==> config.mk <==
export PLATFORM = asap7
export DESIGN_NAME = core_mgmt_initiator_flat
export DESIGN_NICKNAME = d
export VERILOG_FILES = /design/src/rtl/core_mgmt_initiator_pkg.sv /design/src/rtl/core_mgmt_initiator_if.sv /design/src/rtl/core_mgmt_initiator.sv /design/src/flat_wrapper.sv
export SDC_FILE = /design/constraint.sdc
export NUM_CORES = 1
export LEC_CHECK = 0
export BUFFER_PORTS_ARGS = -buffer_cell BUFx2_ASAP7_75t_R
export CORE_MARGIN = 1.2
export CORE_UTILIZATION = 38
export CORNER = BC
export CTS_CLUSTER_SIZE = 10
export DETAILED_ROUTE_END_ITERATION = 8
export PLACE_DENSITY = 0.83
export SLEW_MARGIN = 20
export SYNTH_ARGS = -nofsm -noshare
export SYNTH_HDL_FRONTEND = slang
export SYNTH_SLANG_ARGS = --single-unit
==> constraint.sdc <==
# times in ps, capacitances in fF
create_clock -name clk -period 230 [get_ports clk]
set_input_delay 46 -clock clk [delete_from_list [all_inputs] [get_ports clk]]
set_output_delay 46 -clock clk [all_outputs]
set_load 1 [all_outputs]
==> src/rtl/core_mgmt_initiator_pkg.sv <==
// Core-management types shared by the initiator and the core-management slave:
// core count, register address, command codes, status word layout and initiator states.
package core_manage_types;

  localparam int NUM_CPUS = 3;
  localparam int CORE_W   = $clog2(NUM_CPUS);

  localparam logic [31:0] WADDR_MAN = 32'h0000_0040;

  localparam logic [31:0] HALTC0  = 32'h0000_0A00;
  localparam logic [31:0] HALTC1  = 32'h0000_0A01;
  localparam logic [31:0] HALTC2  = 32'h0000_0A02;
  localparam logic [31:0] NHALTC0 = 32'h0000_0B00;
  localparam logic [31:0] NHALTC1 = 32'h0000_0B01;
  localparam logic [31:0] NHALTC2 = 32'h0000_0B02;

  typedef struct packed {
    logic [29:0] rsvd;
    logic        running;
    logic        halt;
  } IO_manage_t;

  typedef enum logic [2:0] {
    ST_IDLE,
    ST_WRITE,
    ST_WAIT_ACK,
    ST_READ,
    ST_CHECK,
    ST_RESP
  } mgmt_init_state_t;

  function automatic logic [31:0] cmd_word(input logic [CORE_W-1:0] core, input logic halt);
    logic [31:0] w;
    w = '0;
    case (core)
      CORE_W'(0): w = halt ? HALTC0 : NHALTC0;
      CORE_W'(1): w = halt ? HALTC1 : NHALTC1;
      CORE_W'(2): w = halt ? HALTC2 : NHALTC2;
      default:    w = '0;
    endcase
    return w;
  endfunction

endpackage

==> src/rtl/core_mgmt_initiator_if.sv <==
// Write/read channels between the core-management initiator and the core-management slave.
interface core_mgmt_initiator_if;
  logic        pwr;
  logic        w_valid;
  logic        awvalid;
  logic [31:0] waddr;
  logic [31:0] wdata;
  logic        w_done;
  logic        arvalid;
  logic [31:0] raddr;
  logic        rvalid;
  logic [31:0] rdata;

  modport master (
    output pwr, w_valid, awvalid, waddr, wdata, arvalid, raddr,
    input  w_done, rvalid, rdata
  );

  modport slave (
    input  pwr, w_valid, awvalid, waddr, wdata, arvalid, raddr,
    output w_done, rvalid, rdata
  );
endinterface

==> src/rtl/core_mgmt_initiator.sv <==
// Turns halt/release requests from the boot core into core-management command writes.
// Define READBACK_EN to add status readback with bounded retries.
module core_mgmt_initiator
  import core_manage_types::*;
#(
  parameter int TIMEOUT_CYC = 16,
  parameter int MAX_RETRY   = 2
) (
  input  logic                  clk,
  input  logic                  rst,
  input  logic                  req_valid,
  output logic                  req_ready,
  input  logic [CORE_W-1:0]     req_core,
  input  logic                  req_halt,
  output logic                  rsp_valid,
  output logic                  rsp_err,
  core_mgmt_initiator_if.master bus
);

  localparam int TO_W = $clog2(TIMEOUT_CYC + 1);

  mgmt_init_state_t  state, state_nxt;
  logic [TO_W-1:0]   tmo_cnt, tmo_nxt, tmo_step;
  logic              err_q, err_nxt;
  logic              pwr_q;
  logic              latch;
  logic              w_fire;
  logic [CORE_W-1:0] core_q;
  logic              halt_q;

  function automatic logic [TO_W-1:0] tmo_inc(input logic [TO_W-1:0] c);
    return (c == TO_W'(TIMEOUT_CYC)) ? c : c + 1'b1;
  endfunction

  assign tmo_step = tmo_inc(tmo_cnt);

`ifdef READBACK_EN
  localparam int RT_W = $clog2(MAX_RETRY + 2);

  logic [RT_W-1:0] rty_cnt, rty_nxt;
  logic            ar_fire;
  logic            rd_ok;
  IO_manage_t      io_st;
  logic            unused_st;

  function automatic logic [RT_W-1:0] rty_inc(input logic [RT_W-1:0] c);
    return (c == {RT_W{1'b1}}) ? c : c + 1'b1;
  endfunction

  assign io_st     = IO_manage_t'(bus.rdata);
  assign unused_st = ^{io_st.rsvd, io_st.running};
`else
  logic unused_rd;
  assign unused_rd = ^{bus.rvalid, bus.rdata, 32'(MAX_RETRY)};
`endif

  always_ff @(posedge clk) begin
    if (rst) begin
      state   <= ST_IDLE;
      tmo_cnt <= '0;
      err_q   <= 1'b0;
      pwr_q   <= 1'b0;
`ifdef READBACK_EN
      rty_cnt <= '0;
`endif
    end else begin
      state   <= state_nxt;
      tmo_cnt <= tmo_nxt;
      err_q   <= err_nxt;
      pwr_q   <= 1'b1;
`ifdef READBACK_EN
      rty_cnt <= rty_nxt;
`endif
    end
  end

  // Request fields are pure data: captured on accept, never reset.
  always_ff @(posedge clk) begin
    if (latch) begin
      core_q <= req_core;
      halt_q <= req_halt;
    end
  end

`ifdef READBACK_EN
  // A missing rvalid in the READ slot is folded into a mismatch.
  always_ff @(posedge clk) begin
    if (ar_fire) begin
      rd_ok <= bus.rvalid && (io_st.halt == halt_q);
    end
  end
`endif

  always_comb begin
    state_nxt = state;
    tmo_nxt   = tmo_cnt;
    err_nxt   = err_q;
    req_ready = 1'b0;
    rsp_valid = 1'b0;
    latch     = 1'b0;
    w_fire    = 1'b0;
`ifdef READBACK_EN
    rty_nxt   = rty_cnt;
    ar_fire   = 1'b0;
`endif
    case (state)
      ST_IDLE: begin
        req_ready = 1'b1;
        if (req_valid) begin
          latch     = 1'b1;
          tmo_nxt   = '0;
          err_nxt   = (int'(req_core) >= NUM_CPUS);
`ifdef READBACK_EN
          rty_nxt   = '0;
`endif
          state_nxt = ST_WRITE;
        end
      end
      // An illegal core passes through this slot with the bus gated off,
      // giving a fixed two-cycle error response.
      ST_WRITE: begin
        tmo_nxt = '0;
        if (err_q) begin
          state_nxt = ST_RESP;
        end else begin
          w_fire    = 1'b1;
          state_nxt = ST_WAIT_ACK;
        end
      end
      ST_WAIT_ACK: begin
        if (!bus.w_done) begin
`ifdef READBACK_EN
          state_nxt = ST_READ;
`else
          state_nxt = ST_RESP;
`endif
        end else if (tmo_step == TO_W'(TIMEOUT_CYC)) begin
          err_nxt   = 1'b1;
          state_nxt = ST_RESP;
        end else begin
          tmo_nxt = tmo_step;
        end
      end
`ifdef READBACK_EN
      ST_READ: begin
        ar_fire   = 1'b1;
        state_nxt = ST_CHECK;
      end
      ST_CHECK: begin
        if (rd_ok) begin
          state_nxt = ST_RESP;
        end else begin
          rty_nxt = rty_inc(rty_cnt);
          if (int'(rty_nxt) <= MAX_RETRY) begin
            state_nxt = ST_WRITE;
          end else begin
            err_nxt   = 1'b1;
            state_nxt = ST_RESP;
          end
        end
      end
`endif
      ST_RESP: begin
        rsp_valid = 1'b1;
        state_nxt = ST_IDLE;
      end
      default: state_nxt = ST_IDLE;
    endcase
  end

  assign rsp_err     = rsp_valid & err_q;
  assign bus.pwr     = pwr_q;
  assign bus.w_valid = w_fire;
  assign bus.awvalid = w_fire;
  assign bus.waddr   = w_fire ? WADDR_MAN : '0;
  assign bus.wdata   = w_fire ? cmd_word(core_q, halt_q) : '0;

`ifdef READBACK_EN
  assign bus.arvalid = ar_fire;
  assign bus.raddr   = ar_fire ? 32'(core_q) : '0;
`else
  assign bus.arvalid = 1'b0;
  assign bus.raddr   = '0;
`endif

endmodule

==> src/flat_wrapper.sv <==
// flat-port wrapper written by rule: the top's interface ports become plain ports
module core_mgmt_initiator_flat import core_manage_types::*;
#(
  parameter int TIMEOUT_CYC = 16,
  parameter int MAX_RETRY   = 2
)
  (clk, rst, req_valid, req_ready, req_core, req_halt, rsp_valid, rsp_err, bus_pwr, bus_w_valid, bus_awvalid, bus_waddr, bus_wdata, bus_arvalid, bus_raddr, bus_w_done, bus_rvalid, bus_rdata);
  core_mgmt_initiator_if bus_i ();
  input  logic clk;
  input  logic rst;
  input  logic req_valid;
  output logic req_ready;
  input  logic [CORE_W-1:0] req_core;
  input  logic req_halt;
  output logic rsp_valid;
  output logic rsp_err;
  output wire logic [$bits(bus_i.pwr)-1:0] bus_pwr;
  output wire logic [$bits(bus_i.w_valid)-1:0] bus_w_valid;
  output wire logic [$bits(bus_i.awvalid)-1:0] bus_awvalid;
  output wire logic [$bits(bus_i.waddr)-1:0] bus_waddr;
  output wire logic [$bits(bus_i.wdata)-1:0] bus_wdata;
  output wire logic [$bits(bus_i.arvalid)-1:0] bus_arvalid;
  output wire logic [$bits(bus_i.raddr)-1:0] bus_raddr;
  input wire logic [$bits(bus_i.w_done)-1:0] bus_w_done;
  input wire logic [$bits(bus_i.rvalid)-1:0] bus_rvalid;
  input wire logic [$bits(bus_i.rdata)-1:0] bus_rdata;
  assign bus_pwr = bus_i.pwr;
  assign bus_w_valid = bus_i.w_valid;
  assign bus_awvalid = bus_i.awvalid;
  assign bus_waddr = bus_i.waddr;
  assign bus_wdata = bus_i.wdata;
  assign bus_arvalid = bus_i.arvalid;
  assign bus_raddr = bus_i.raddr;
  assign bus_i.w_done = bus_w_done;
  assign bus_i.rvalid = bus_rvalid;
  assign bus_i.rdata = bus_rdata;
  core_mgmt_initiator #(.TIMEOUT_CYC(TIMEOUT_CYC), .MAX_RETRY(MAX_RETRY)) u_core (.clk(clk), .rst(rst), .req_valid(req_valid), .req_ready(req_ready), .req_core(req_core), .req_halt(req_halt), .rsp_valid(rsp_valid), .rsp_err(rsp_err), .bus(bus_i));
endmodule
==> results_dict.tcl, run 1 <==
set metrics [dict create \
    wl_per_cell_um 1.38 \
    track_usage_pct 4.59 \
    dr.pass1.iters 4 \
    design_area_um2 17.7 \
    p_leak_uw 0.00790 \
    cts_tree "done" \
    timing.fmax_mhz 4530 \
    clk_path_buf_depth 2 \
    timing.rr.start "u_core.state[0]" \
    synthTopCellsByArea "BUFx2, DFFHQNx1, NOR2x1" \
    postRouteAntennaNets 0 \
    drive_above_1_share_pct 21.0 \
    diodes 0 \
    synth.distinct_cells 26 \
    drc 0 \
    clk_pin_slew_worst_paths_ps 18 \
    synth_top_area_share_pct 39.6 \
    dpl.hpwl_um 302 \
    h-tree-depth 1 \
    clock_latency_ps 31 \
    drtIter0Drc 5 \
    worstMarginPinSlew_ps 42.3 \
    num_rows 24 \
    status "finished clean" \
    setup_tns_ps 0 \
    grt_setup_unrepaired "false" \
    die_area_um2 85.0 \
    route.m3.wl_um 124 \
    gp_congestion 0.479 \
    vias 1153 \
    via_per_inst 4.65 \
    min_period_ps 221 \
    ir_drop_mv 2.59 \
    initial_utilization_pct 40.4 \
    wl_m2_um 116 \
    period_share_pct 96.1 \
    wirelength_um 342 \
    clock-skew-final_ps 2.04 \
    end_kind "output pin" \
    synthCells 183 \
    final_common_cell "TIELOx1" \
    numPortBuffers 18 \
    areaGrowthSynthToFinish_pct 0 \
    grt_max_degree 9 \
    syn_area_per_cell_um2 0.0966 \
    path_class "flop to output pin" \
    grt_pass1_wl_um 502 \
    die_h_um 9.22 \
    ioPinCount 143 \
    synth_seq_cells 13 \
    cts_sinks 13 \
    placed_area_um2 17.3 \
    layout_common_cells "TIELOx1, BUFx2, INVx1" \
    setup_violations 0 \
    yosysSeqAreaShare_pct 21.5 \
    critPathLaunch "u_core.state[0]" \
    nets 241 \
    die_width_um 9.22 \
    hp-start "req_halt" \
    cts_made_buffers 3 \
    fillers 237 \
    power_density_nw_per_um2 16500 \
    cp_data_arrival_time_ps 175 \
    synth_area_um2 17.7 \
    hold-worst-slack_ps 27.1 \
    hold_path_class "input port to flop" \
    hold_violations 0 \
    start_kind "flop" \
    core-area_um2 43.7 \
    critical_path.max_fanout 7 \
    yosys.area.top_type "BUFx2" \
    multi_input_area_um2 6.01 \
    regArea_um2 3.81 \
    critPathRequiredTime_ps 184 \
    yosysWarnings 1 \
    slew_headroom_pct 86.8 \
    max_cap_violations 0 \
    m4_length_um 62 \
    grt.overflow.total 0 \
    drv_slew 0 \
    root_buffer "BUFx2" \
    grt_pass1_vias 1160 \
]
-- layout make-up --
class	instances	share of cell area [%]
Tie cell	91	22.5
Sequential cell	13	21.5
Inverter	14	3.47
Tap cell	48	7.92
Multi-Input combinational cell	57	34.0
Clock buffer	4	1.65
Timing Repair Buffer	21	8.91
-- path summary, 6_finish.rpt --
kind | endpoint | slack (ps) | cells after the start
max | bus_wdata[8] | 9 | 5
min | u_core.halt_q | 27 | 2
max reg2reg | u_core.tmo_cnt[2] | 48 | 6
min reg2reg | u_core.halt_q | 50 | 2
-- per-stage QoR --
step | cells | utilization, % | setup slack (ps) | total power [µW]
after floorplan | 273 | - | 40.8 | 255
after global placement | 243 | 39.5 | 27.8 | 239
after detailed placement | 243 | 39.5 | 27.0 | 240
after CTS | 248 | 40.3 | 2.72 | 291
after global routing | 248 | 40.4 | 3.45 | 304
final | 248 | 40.4 | 9.01 | 292
-- cell usage after synthesis --
cell,number
OA211x2,4
OR2x2,1
NAND2x1,4
AND4x1,3
BUFx3,1
AO22x1,1
TIELOx1,1
OAI21x1,6
DFFHQNx1,13
OR4x1,1
OR5x1,2
OA21x2,4
BUFx6f,1
AOI221x1,2
BUFx2,96
AND2x2,3
AND3x1,6
NOR2x1,8
INVx1,14
AO21x1,5
NAND2x2,1
AO221x2,1
AOI22x1,1
OR3x1,2
OR3x2,1
AO221x1,1
-- flip-flops by register name, summed over array words and instances (netlist names) --
| name | count |
|---|---|
| u_core.bus.pwr | 1 |
| u_core.core_q | 2 |
| u_core.err_q | 1 |
| u_core.halt_q | 1 |
| u_core.state | 3 |
| u_core.tmo_cnt | 5 |
-- power by group --
group          switching [µW]  total, µW  internal [µW]
Sequential               13.9        121            107
Combinational            66.7        121           54.2
Clock                    27.8       50.9           23.1
-- worst max-delay path, stage by stage, from the launching register on --
cell and delay [ps]:
DFFHQNx1 40, INVx1 18, AND4x2 36, OA21x2 20
AND2x2 15, BUFx2 13
-- repair_timing --
item,CTS,global route
resized for setup,0,2
gates cloned,0,0
setup buffers,1,0
hold buffers,0,0
endpoints found under the setup margin,1,1
-- logic make-up after synthesis --
kind of cell,after synthesis,synth area share (%)
flops,13,21.5
other cells,1,0.248
compound gates,25,17.0
simple gates,32,16.9
buf+inv,112,44.4
-- per-layer routing --
layer / share of wire, % / track usage (%) / vias to the layer above
M1: - / - / 440
M2: 34 / 8.47 / 521
M3: 36 / 7.18 / 138
M4: 18 / 4.30 / 54
M5: 11 / 3.04 / 0
M6: 0 / 0 / 0
M7: 0 / 0 / -
No activity file was read; power rests on OpenSTA's default activity.
==> run 2, diff against run 1 <==
--- a/config.mk
+++ b/config.mk
@@ -7,11 +7,11 @@
 export LEC_CHECK = 0
 export BUFFER_PORTS_ARGS = -buffer_cell BUFx2_ASAP7_75t_R
 export CORE_MARGIN = 1.2
-export CORE_UTILIZATION = 38
+export CORE_UTILIZATION = 34
 export CORNER = BC
 export CTS_CLUSTER_SIZE = 10
 export DETAILED_ROUTE_END_ITERATION = 8
-export PLACE_DENSITY = 0.83
+export PLACE_DENSITY_LB_ADDON = 0.08
 export SLEW_MARGIN = 20
 export SYNTH_ARGS = -nofsm -noshare
 export SYNTH_HDL_FRONTEND = slang
==> constraint.sdc (replaced) <==
# times in ps, capacitances in fF
create_clock -name clk -period 190 [get_ports clk]
set_input_delay 38 -clock clk [delete_from_list [all_inputs] [get_ports clk]]
set_output_delay 38 -clock clk [all_outputs]
set_load 1 [all_outputs]
==> results_dict.tcl, run 2 (same netlist as run 1, synthesis figures left out) <==
set metrics [dict create \
    status "finished, violations left" \
    violations "setup timing" \
    root_buffer "BUFx2" \
    biggestRegsByFlops "u_core.tmo_cnt x5, u_core.state x3, u_core.core_q x2" \
    end_kind "output pin" \
    max_cap_violations 0 \
    path_class "flop to output pin" \
    rr_endpoint "u_core.tmo_cnt[2]" \
    numPortBuffers 18 \
    hold_depth 2 \
    diodes 0 \
    timing.rr.start "u_core.state[2]" \
    drc 0 \
    layout_common_cells "TIELOx1, BUFx2, BUFx3" \
    largest_register_ffs 5 \
    areaGrowthSynthToFinish_pct 6.52 \
    critical_path.max_fanout 4 \
    top_register "u_core.tmo_cnt" \
    p_leak_uw 0.00927 \
    nets 251 \
    period_share_pct 101 \
    hp-start "req_halt" \
    critPathBufInv 3 \
    combPwrFrac_pct 45.5 \
    dp_cells 253 \
    p_int_uw 241 \
    holdPathEnd "u_core.halt_q" \
    clk_path_buf_depth 2 \
    num_rows 26 \
    start_kind "flop" \
    ioPinCount 143 \
    ff2ff_path_depth 6 \
    worstMarginPinSlew_ps 44.0 \
    grt_pass1_wl_um 532 \
    clk_pin_slew_worst_paths_ps 19 \
    power_density_nw_per_um2 20200 \
    drtIter0Drc 19 \
    timing.fmax_mhz 5190 \
    p_seq_share_pct 37.4 \
    wl_per_cell_um 1.44 \
    crit_family "simple AND/OR/NAND/NOR gates" \
    utilization_pct 37.6 \
    gp_congestion 0.508 \
    p_switching_uw 140 \
    cp_data_arrival_time_ps 155 \
    cts_made_buffers 3 \
    dpl.hpwl_um 329 \
    crit_chain "INVx1 > AND4x1 > BUFx3 > AND3x1 > BUFx3" \
    dr.pass1.iters 2 \
    fillers 292 \
    critPathRequiredTime_ps 152 \
    via_per_inst 4.52 \
    setup_slack_ps -2.84 \
    drive_above_1_share_pct 24.8 \
    die_h_um 9.61 \
    reg2reg_slack_ps 10 \
    grt_setup_unrepaired "true" \
    die_area_um2 92.3 \
    vias 1183 \
    min_period_ps 193 \
    die_width_um 9.61 \
    clock_latency_ps 31 \
    setup_violations 3 \
    clock-skew-final_ps 2.04 \
    drv_slew 0 \
    cts_sinks 13 \
    grt.overflow.total 0 \
    grt_max_degree 9 \
    postRouteAntennaNets 0 \
    pwr-share-clk_pct 17.1 \
    hold_violations 0 \
    cts_tree "done" \
    sw_frac_of_total_pct 36.8 \
    ir_drop_mv 3.50 \
    h-tree-depth 1 \
    core-area_um2 50.0 \
    track_usage_pct 4.65 \
    initial_utilization_pct 35.3 \
    slowest_delay_ps 40 \
    final_cells 262 \
    slew_headroom_pct 86.2 \
    grt_pass1_vias 1243 \
    final_common_cell "TIELOx1" \
    crit_path_frequent_cell "BUFx3" \
    critPathSlowestCell "DFFHQNx1" \
    hold_path_class "input port to flop" \
    wirelength_um 376 \
]
run 2: cell count changes in the layout (fill, tap and decap cells not counted), sizes merged:
cell	before	now
BUF	25	35
run 2: how the worst max path moves through the flow:
stage | slack, ps | depth (start not counted) | to | startpoint
5_1_grt | -10 | 5 | bus_wdata[0] | u_core.state[0]
2_1_floorplan | 9 | 5 | bus_wdata[8] | u_core.state[0]
3_3_place_gp | 13 | 5 | u_core.tmo_cnt[1] | u_core.tmo_cnt[1]
4_1_cts | -4 | 5 | bus_wdata[0] | u_core.state[0]
3_5_place_dp | 12 | 5 | u_core.tmo_cnt[1] | u_core.tmo_cnt[1]
6_report | -3 | 5 | bus_wdata[0] | u_core.state[0]
run 2: power by group through the flow:
stage / logic, µW / registers [µW] / clock network [µW]
after global routing: 185 / 143 / 70.0
after floorplan: 160 / 149 / 0
after global placement: 153 / 149 / 0
after detailed placement: 153 / 149 / 0
final: 173 / 142 / 65.2
after CTS: 168 / 142 / 66.5
run 2: per-layer routing:
metal,wire length (µm),up-vias,global-route usage (%)
M5,38,0,2.97
M7,0,-,0
M4,70,59,3.54
M6,0,0,0
M2,108,538,7.77
M1,-,460,-
M3,160,126,8.75
run 2: area by class of cell:
cell class,count,area (µm²),area share [%]
tie cells,91,3.98,21.1
flip-flops and latches,13,3.81,20.2
multi-input cells,57,6.05,32.1
inverters,14,0.612,3.25
well taps,52,1.52,8.06
repair buffers,31,2.57,13.6
clock buffers,4,0.292,1.55
run 2: stage by stage:
stage / TNS, ps / area (µm²) / power (µW) / worst slack, ps / hold WS (ps)
after floorplan: 0 / 21.6 / 308 / 8.78 / 41.6
after global placement: 0 / 17.9 / 302 / 13.1 / 49.3
after detailed placement: 0 / 17.9 / 301 / 11.8 / 49.9
after CTS: -9.78 / 18.7 / 376 / -3.76 / 17.5
after global routing: -46.5 / 18.8 / 398 / -10.0 / 16.8
final: -6.67 / 18.8 / 381 / -2.84 / 17.9
run 2: repair_timing:
action,in CTS,in global routing
endpoints found under the setup margin,10,7
resized for setup,5,3
pin swaps,2,1
hold buffers,0,0
gates cloned,0,0
setup buffers,4,2
==> run 3, diff against run 2 <==
--- a/config.mk
+++ b/config.mk
@@ -9,9 +9,11 @@
 export CORE_MARGIN = 1.2
 export CORE_UTILIZATION = 34
 export CORNER = BC
+export CTS_BUF_LIST = BUFx8_ASAP7_75t_R BUFx16f_ASAP7_75t_R
 export CTS_CLUSTER_SIZE = 10
 export DETAILED_ROUTE_END_ITERATION = 8
 export PLACE_DENSITY_LB_ADDON = 0.08
+export REMOVE_ABC_BUFFERS = 1
 export SLEW_MARGIN = 20
 export SYNTH_ARGS = -nofsm -noshare
 export SYNTH_HDL_FRONTEND = slang
==> results_dict.tcl, run 3 (same netlist as run 1, synthesis figures left out) <==
set metrics [dict create \
    status "finished, violations left" \
    violations "setup timing" \
    setup_violations 6 \
    critPathRequiredTime_ps 152 \
    final_cells 261 \
    ff2ff_path_depth 6 \
    clock-skew-final_ps 0.974 \
    p_leak_uw 0.00938 \
    die_width_um 9.61 \
    postRouteAntennaNets 0 \
    setup_slack_ps -4.86 \
    critPathBufInv 3 \
    finalPower_uw 427 \
    dp_cells 252 \
    nets 250 \
    dr.pass1.iters 2 \
    rr_endpoint "u_core.tmo_cnt[2]" \
    pre_cts_slack_ps 7.02 \
    grt_setup_unrepaired "true" \
    timing.rr.start "u_core.state[2]" \
    cts_made_buffers 3 \
    critPathSlowestCell "DFFHQNx2" \
    setup_tns_ps -14.3 \
    crit_end "bus_wdata[0]" \
    fillers 277 \
    diodes 0 \
    grt_pass1_vias 1134 \
    power_density_nw_per_um2 22500 \
    reg2reg_slack_ps 9 \
    track_usage_pct 4.47 \
    crit_chain "INVx2 > AND4x1 > BUFx3 > AND3x1 > BUFx3" \
    drtIter0Drc 15 \
    period_share_pct 103 \
    slew_headroom_pct 87.4 \
    critical_path.max_fanout 4 \
    largest_register_ffs 5 \
    cp_data_arrival_time_ps 157 \
    start_kind "flop" \
    gp_congestion 0.502 \
    critPathLaunch "u_core.state[0]" \
    clock_latency_ps 33 \
    die_area_um2 92.3 \
    numPortBuffers 18 \
    cp.depth 5 \
    final_common_cell "TIELOx1" \
    timing.fmax_mhz 5130 \
    hold_violations 0 \
    multi_input_area_um2 6.05 \
    max_cap_violations 0 \
    slowest_delay_ps 44 \
    wirelength_um 372 \
    drive_above_1_share_pct 24.9 \
    biggestRegsByFlops "u_core.tmo_cnt x5, u_core.state x3, u_core.core_q x2" \
    cts_sinks 13 \
    layout_common_cells "TIELOx1, BUFx2, BUFx3" \
    drv_slew 0 \
    num_rows 26 \
    min_period_ps 195 \
    grt_pass1_wl_um 516 \
    crit_family "flip-flops" \
    areaGrowthSynthToFinish_pct 7.34 \
    wl_per_cell_um 1.43 \
    dpl.hpwl_um 326 \
    grt.overflow.total 0 \
    root_buffer "BUFx8" \
    regArea_um2 3.82 \
    hold-worst-slack_ps 18.8 \
    grt_max_degree 9 \
    core-area_um2 50.0 \
    end_kind "output pin" \
    path_class "flop to output pin" \
    clk_pin_slew_worst_paths_ps 10 \
    ir_drop_mv 5.64 \
    hold_path_class "input port to flop" \
    cts_tree "done" \
    ioPinCount 143 \
    die_h_um 9.61 \
    drc 0 \
    clk_path_buf_depth 2 \
    top_register "u_core.tmo_cnt" \
    initial_utilization_pct 35.3 \
    vias 1201 \
    h-tree-depth 1 \
    worstMarginPinSlew_ps 40.2 \
    via_per_inst 4.60 \
    crit_path_frequent_cell "BUFx3" \
]
run 3: changes by cell type in the layout (fill, tap and decap cells not counted), sizes merged:
| cell | previous run | this run |
|---|---|---|
| BUF | 35 | 33 |
| INV | 14 | 15 |
run 3: worst min path at each step:
stage | from | to | slack, ps | depth (start not counted)
6_report | req_halt | u_core.halt_q | 19 | 2
3_3_place_gp | u_core.halt_q | u_core.halt_q | 50 | 2
3_5_place_dp | u_core.halt_q | u_core.halt_q | 50 | 2
4_1_cts | req_halt | u_core.halt_q | 19 | 2
2_1_floorplan | rst | u_core.err_q | 35 | 1
5_1_grt | req_halt | u_core.halt_q | 19 | 2
run 3: power by group:
part,switching (µW),internal (µW)
Sequential,13.8,131
Clock,38.0,72.6
Combinational,89.8,81.5
run 3: what timing repair did:
item                                    4_1_cts  5_1_grt
endpoints found under the hold margin         0        0
pin swaps                                     1        0
hold buffers                                  0        0
setup buffers                                 5        0
gates resized for setup                       7        0
endpoints found under the setup margin       10        7
run 3: cell type report:
cell class                      instances  area share [%]
Tap cell                               52            7.99
Tie cell                               91            21.0
Clock inverter                          1           0.231
Inverter                               14            3.31
Multi-Input combinational cell         57            31.9
Clock buffer                            3            2.77
Sequential cell                        13            20.1
Timing Repair Buffer                   30            12.7
run 3: per-layer routing:
metal | vias up | wire length [µm] | GRT usage (%)
M7 | - | 0 | 0
M6 | 0 | 0 | 0
M5 | 0 | 36 | 2.60
M4 | 47 | 84 | 4.31
M3 | 138 | 133 | 7.50
M2 | 558 | 117 | 7.96
M1 | 458 | - | -
run 3: through the flow:
| stage | util [%] | cell area [µm²] |
|---|---|---|
| final | 37.9 | 19.0 |
| after global routing | 37.9 | 19.0 |
| after CTS | 37.9 | 19.0 |
| after detailed placement | 35.6 | 17.8 |
| after global placement | 35.6 | 17.8 |
| after floorplan | - | 14.4 |
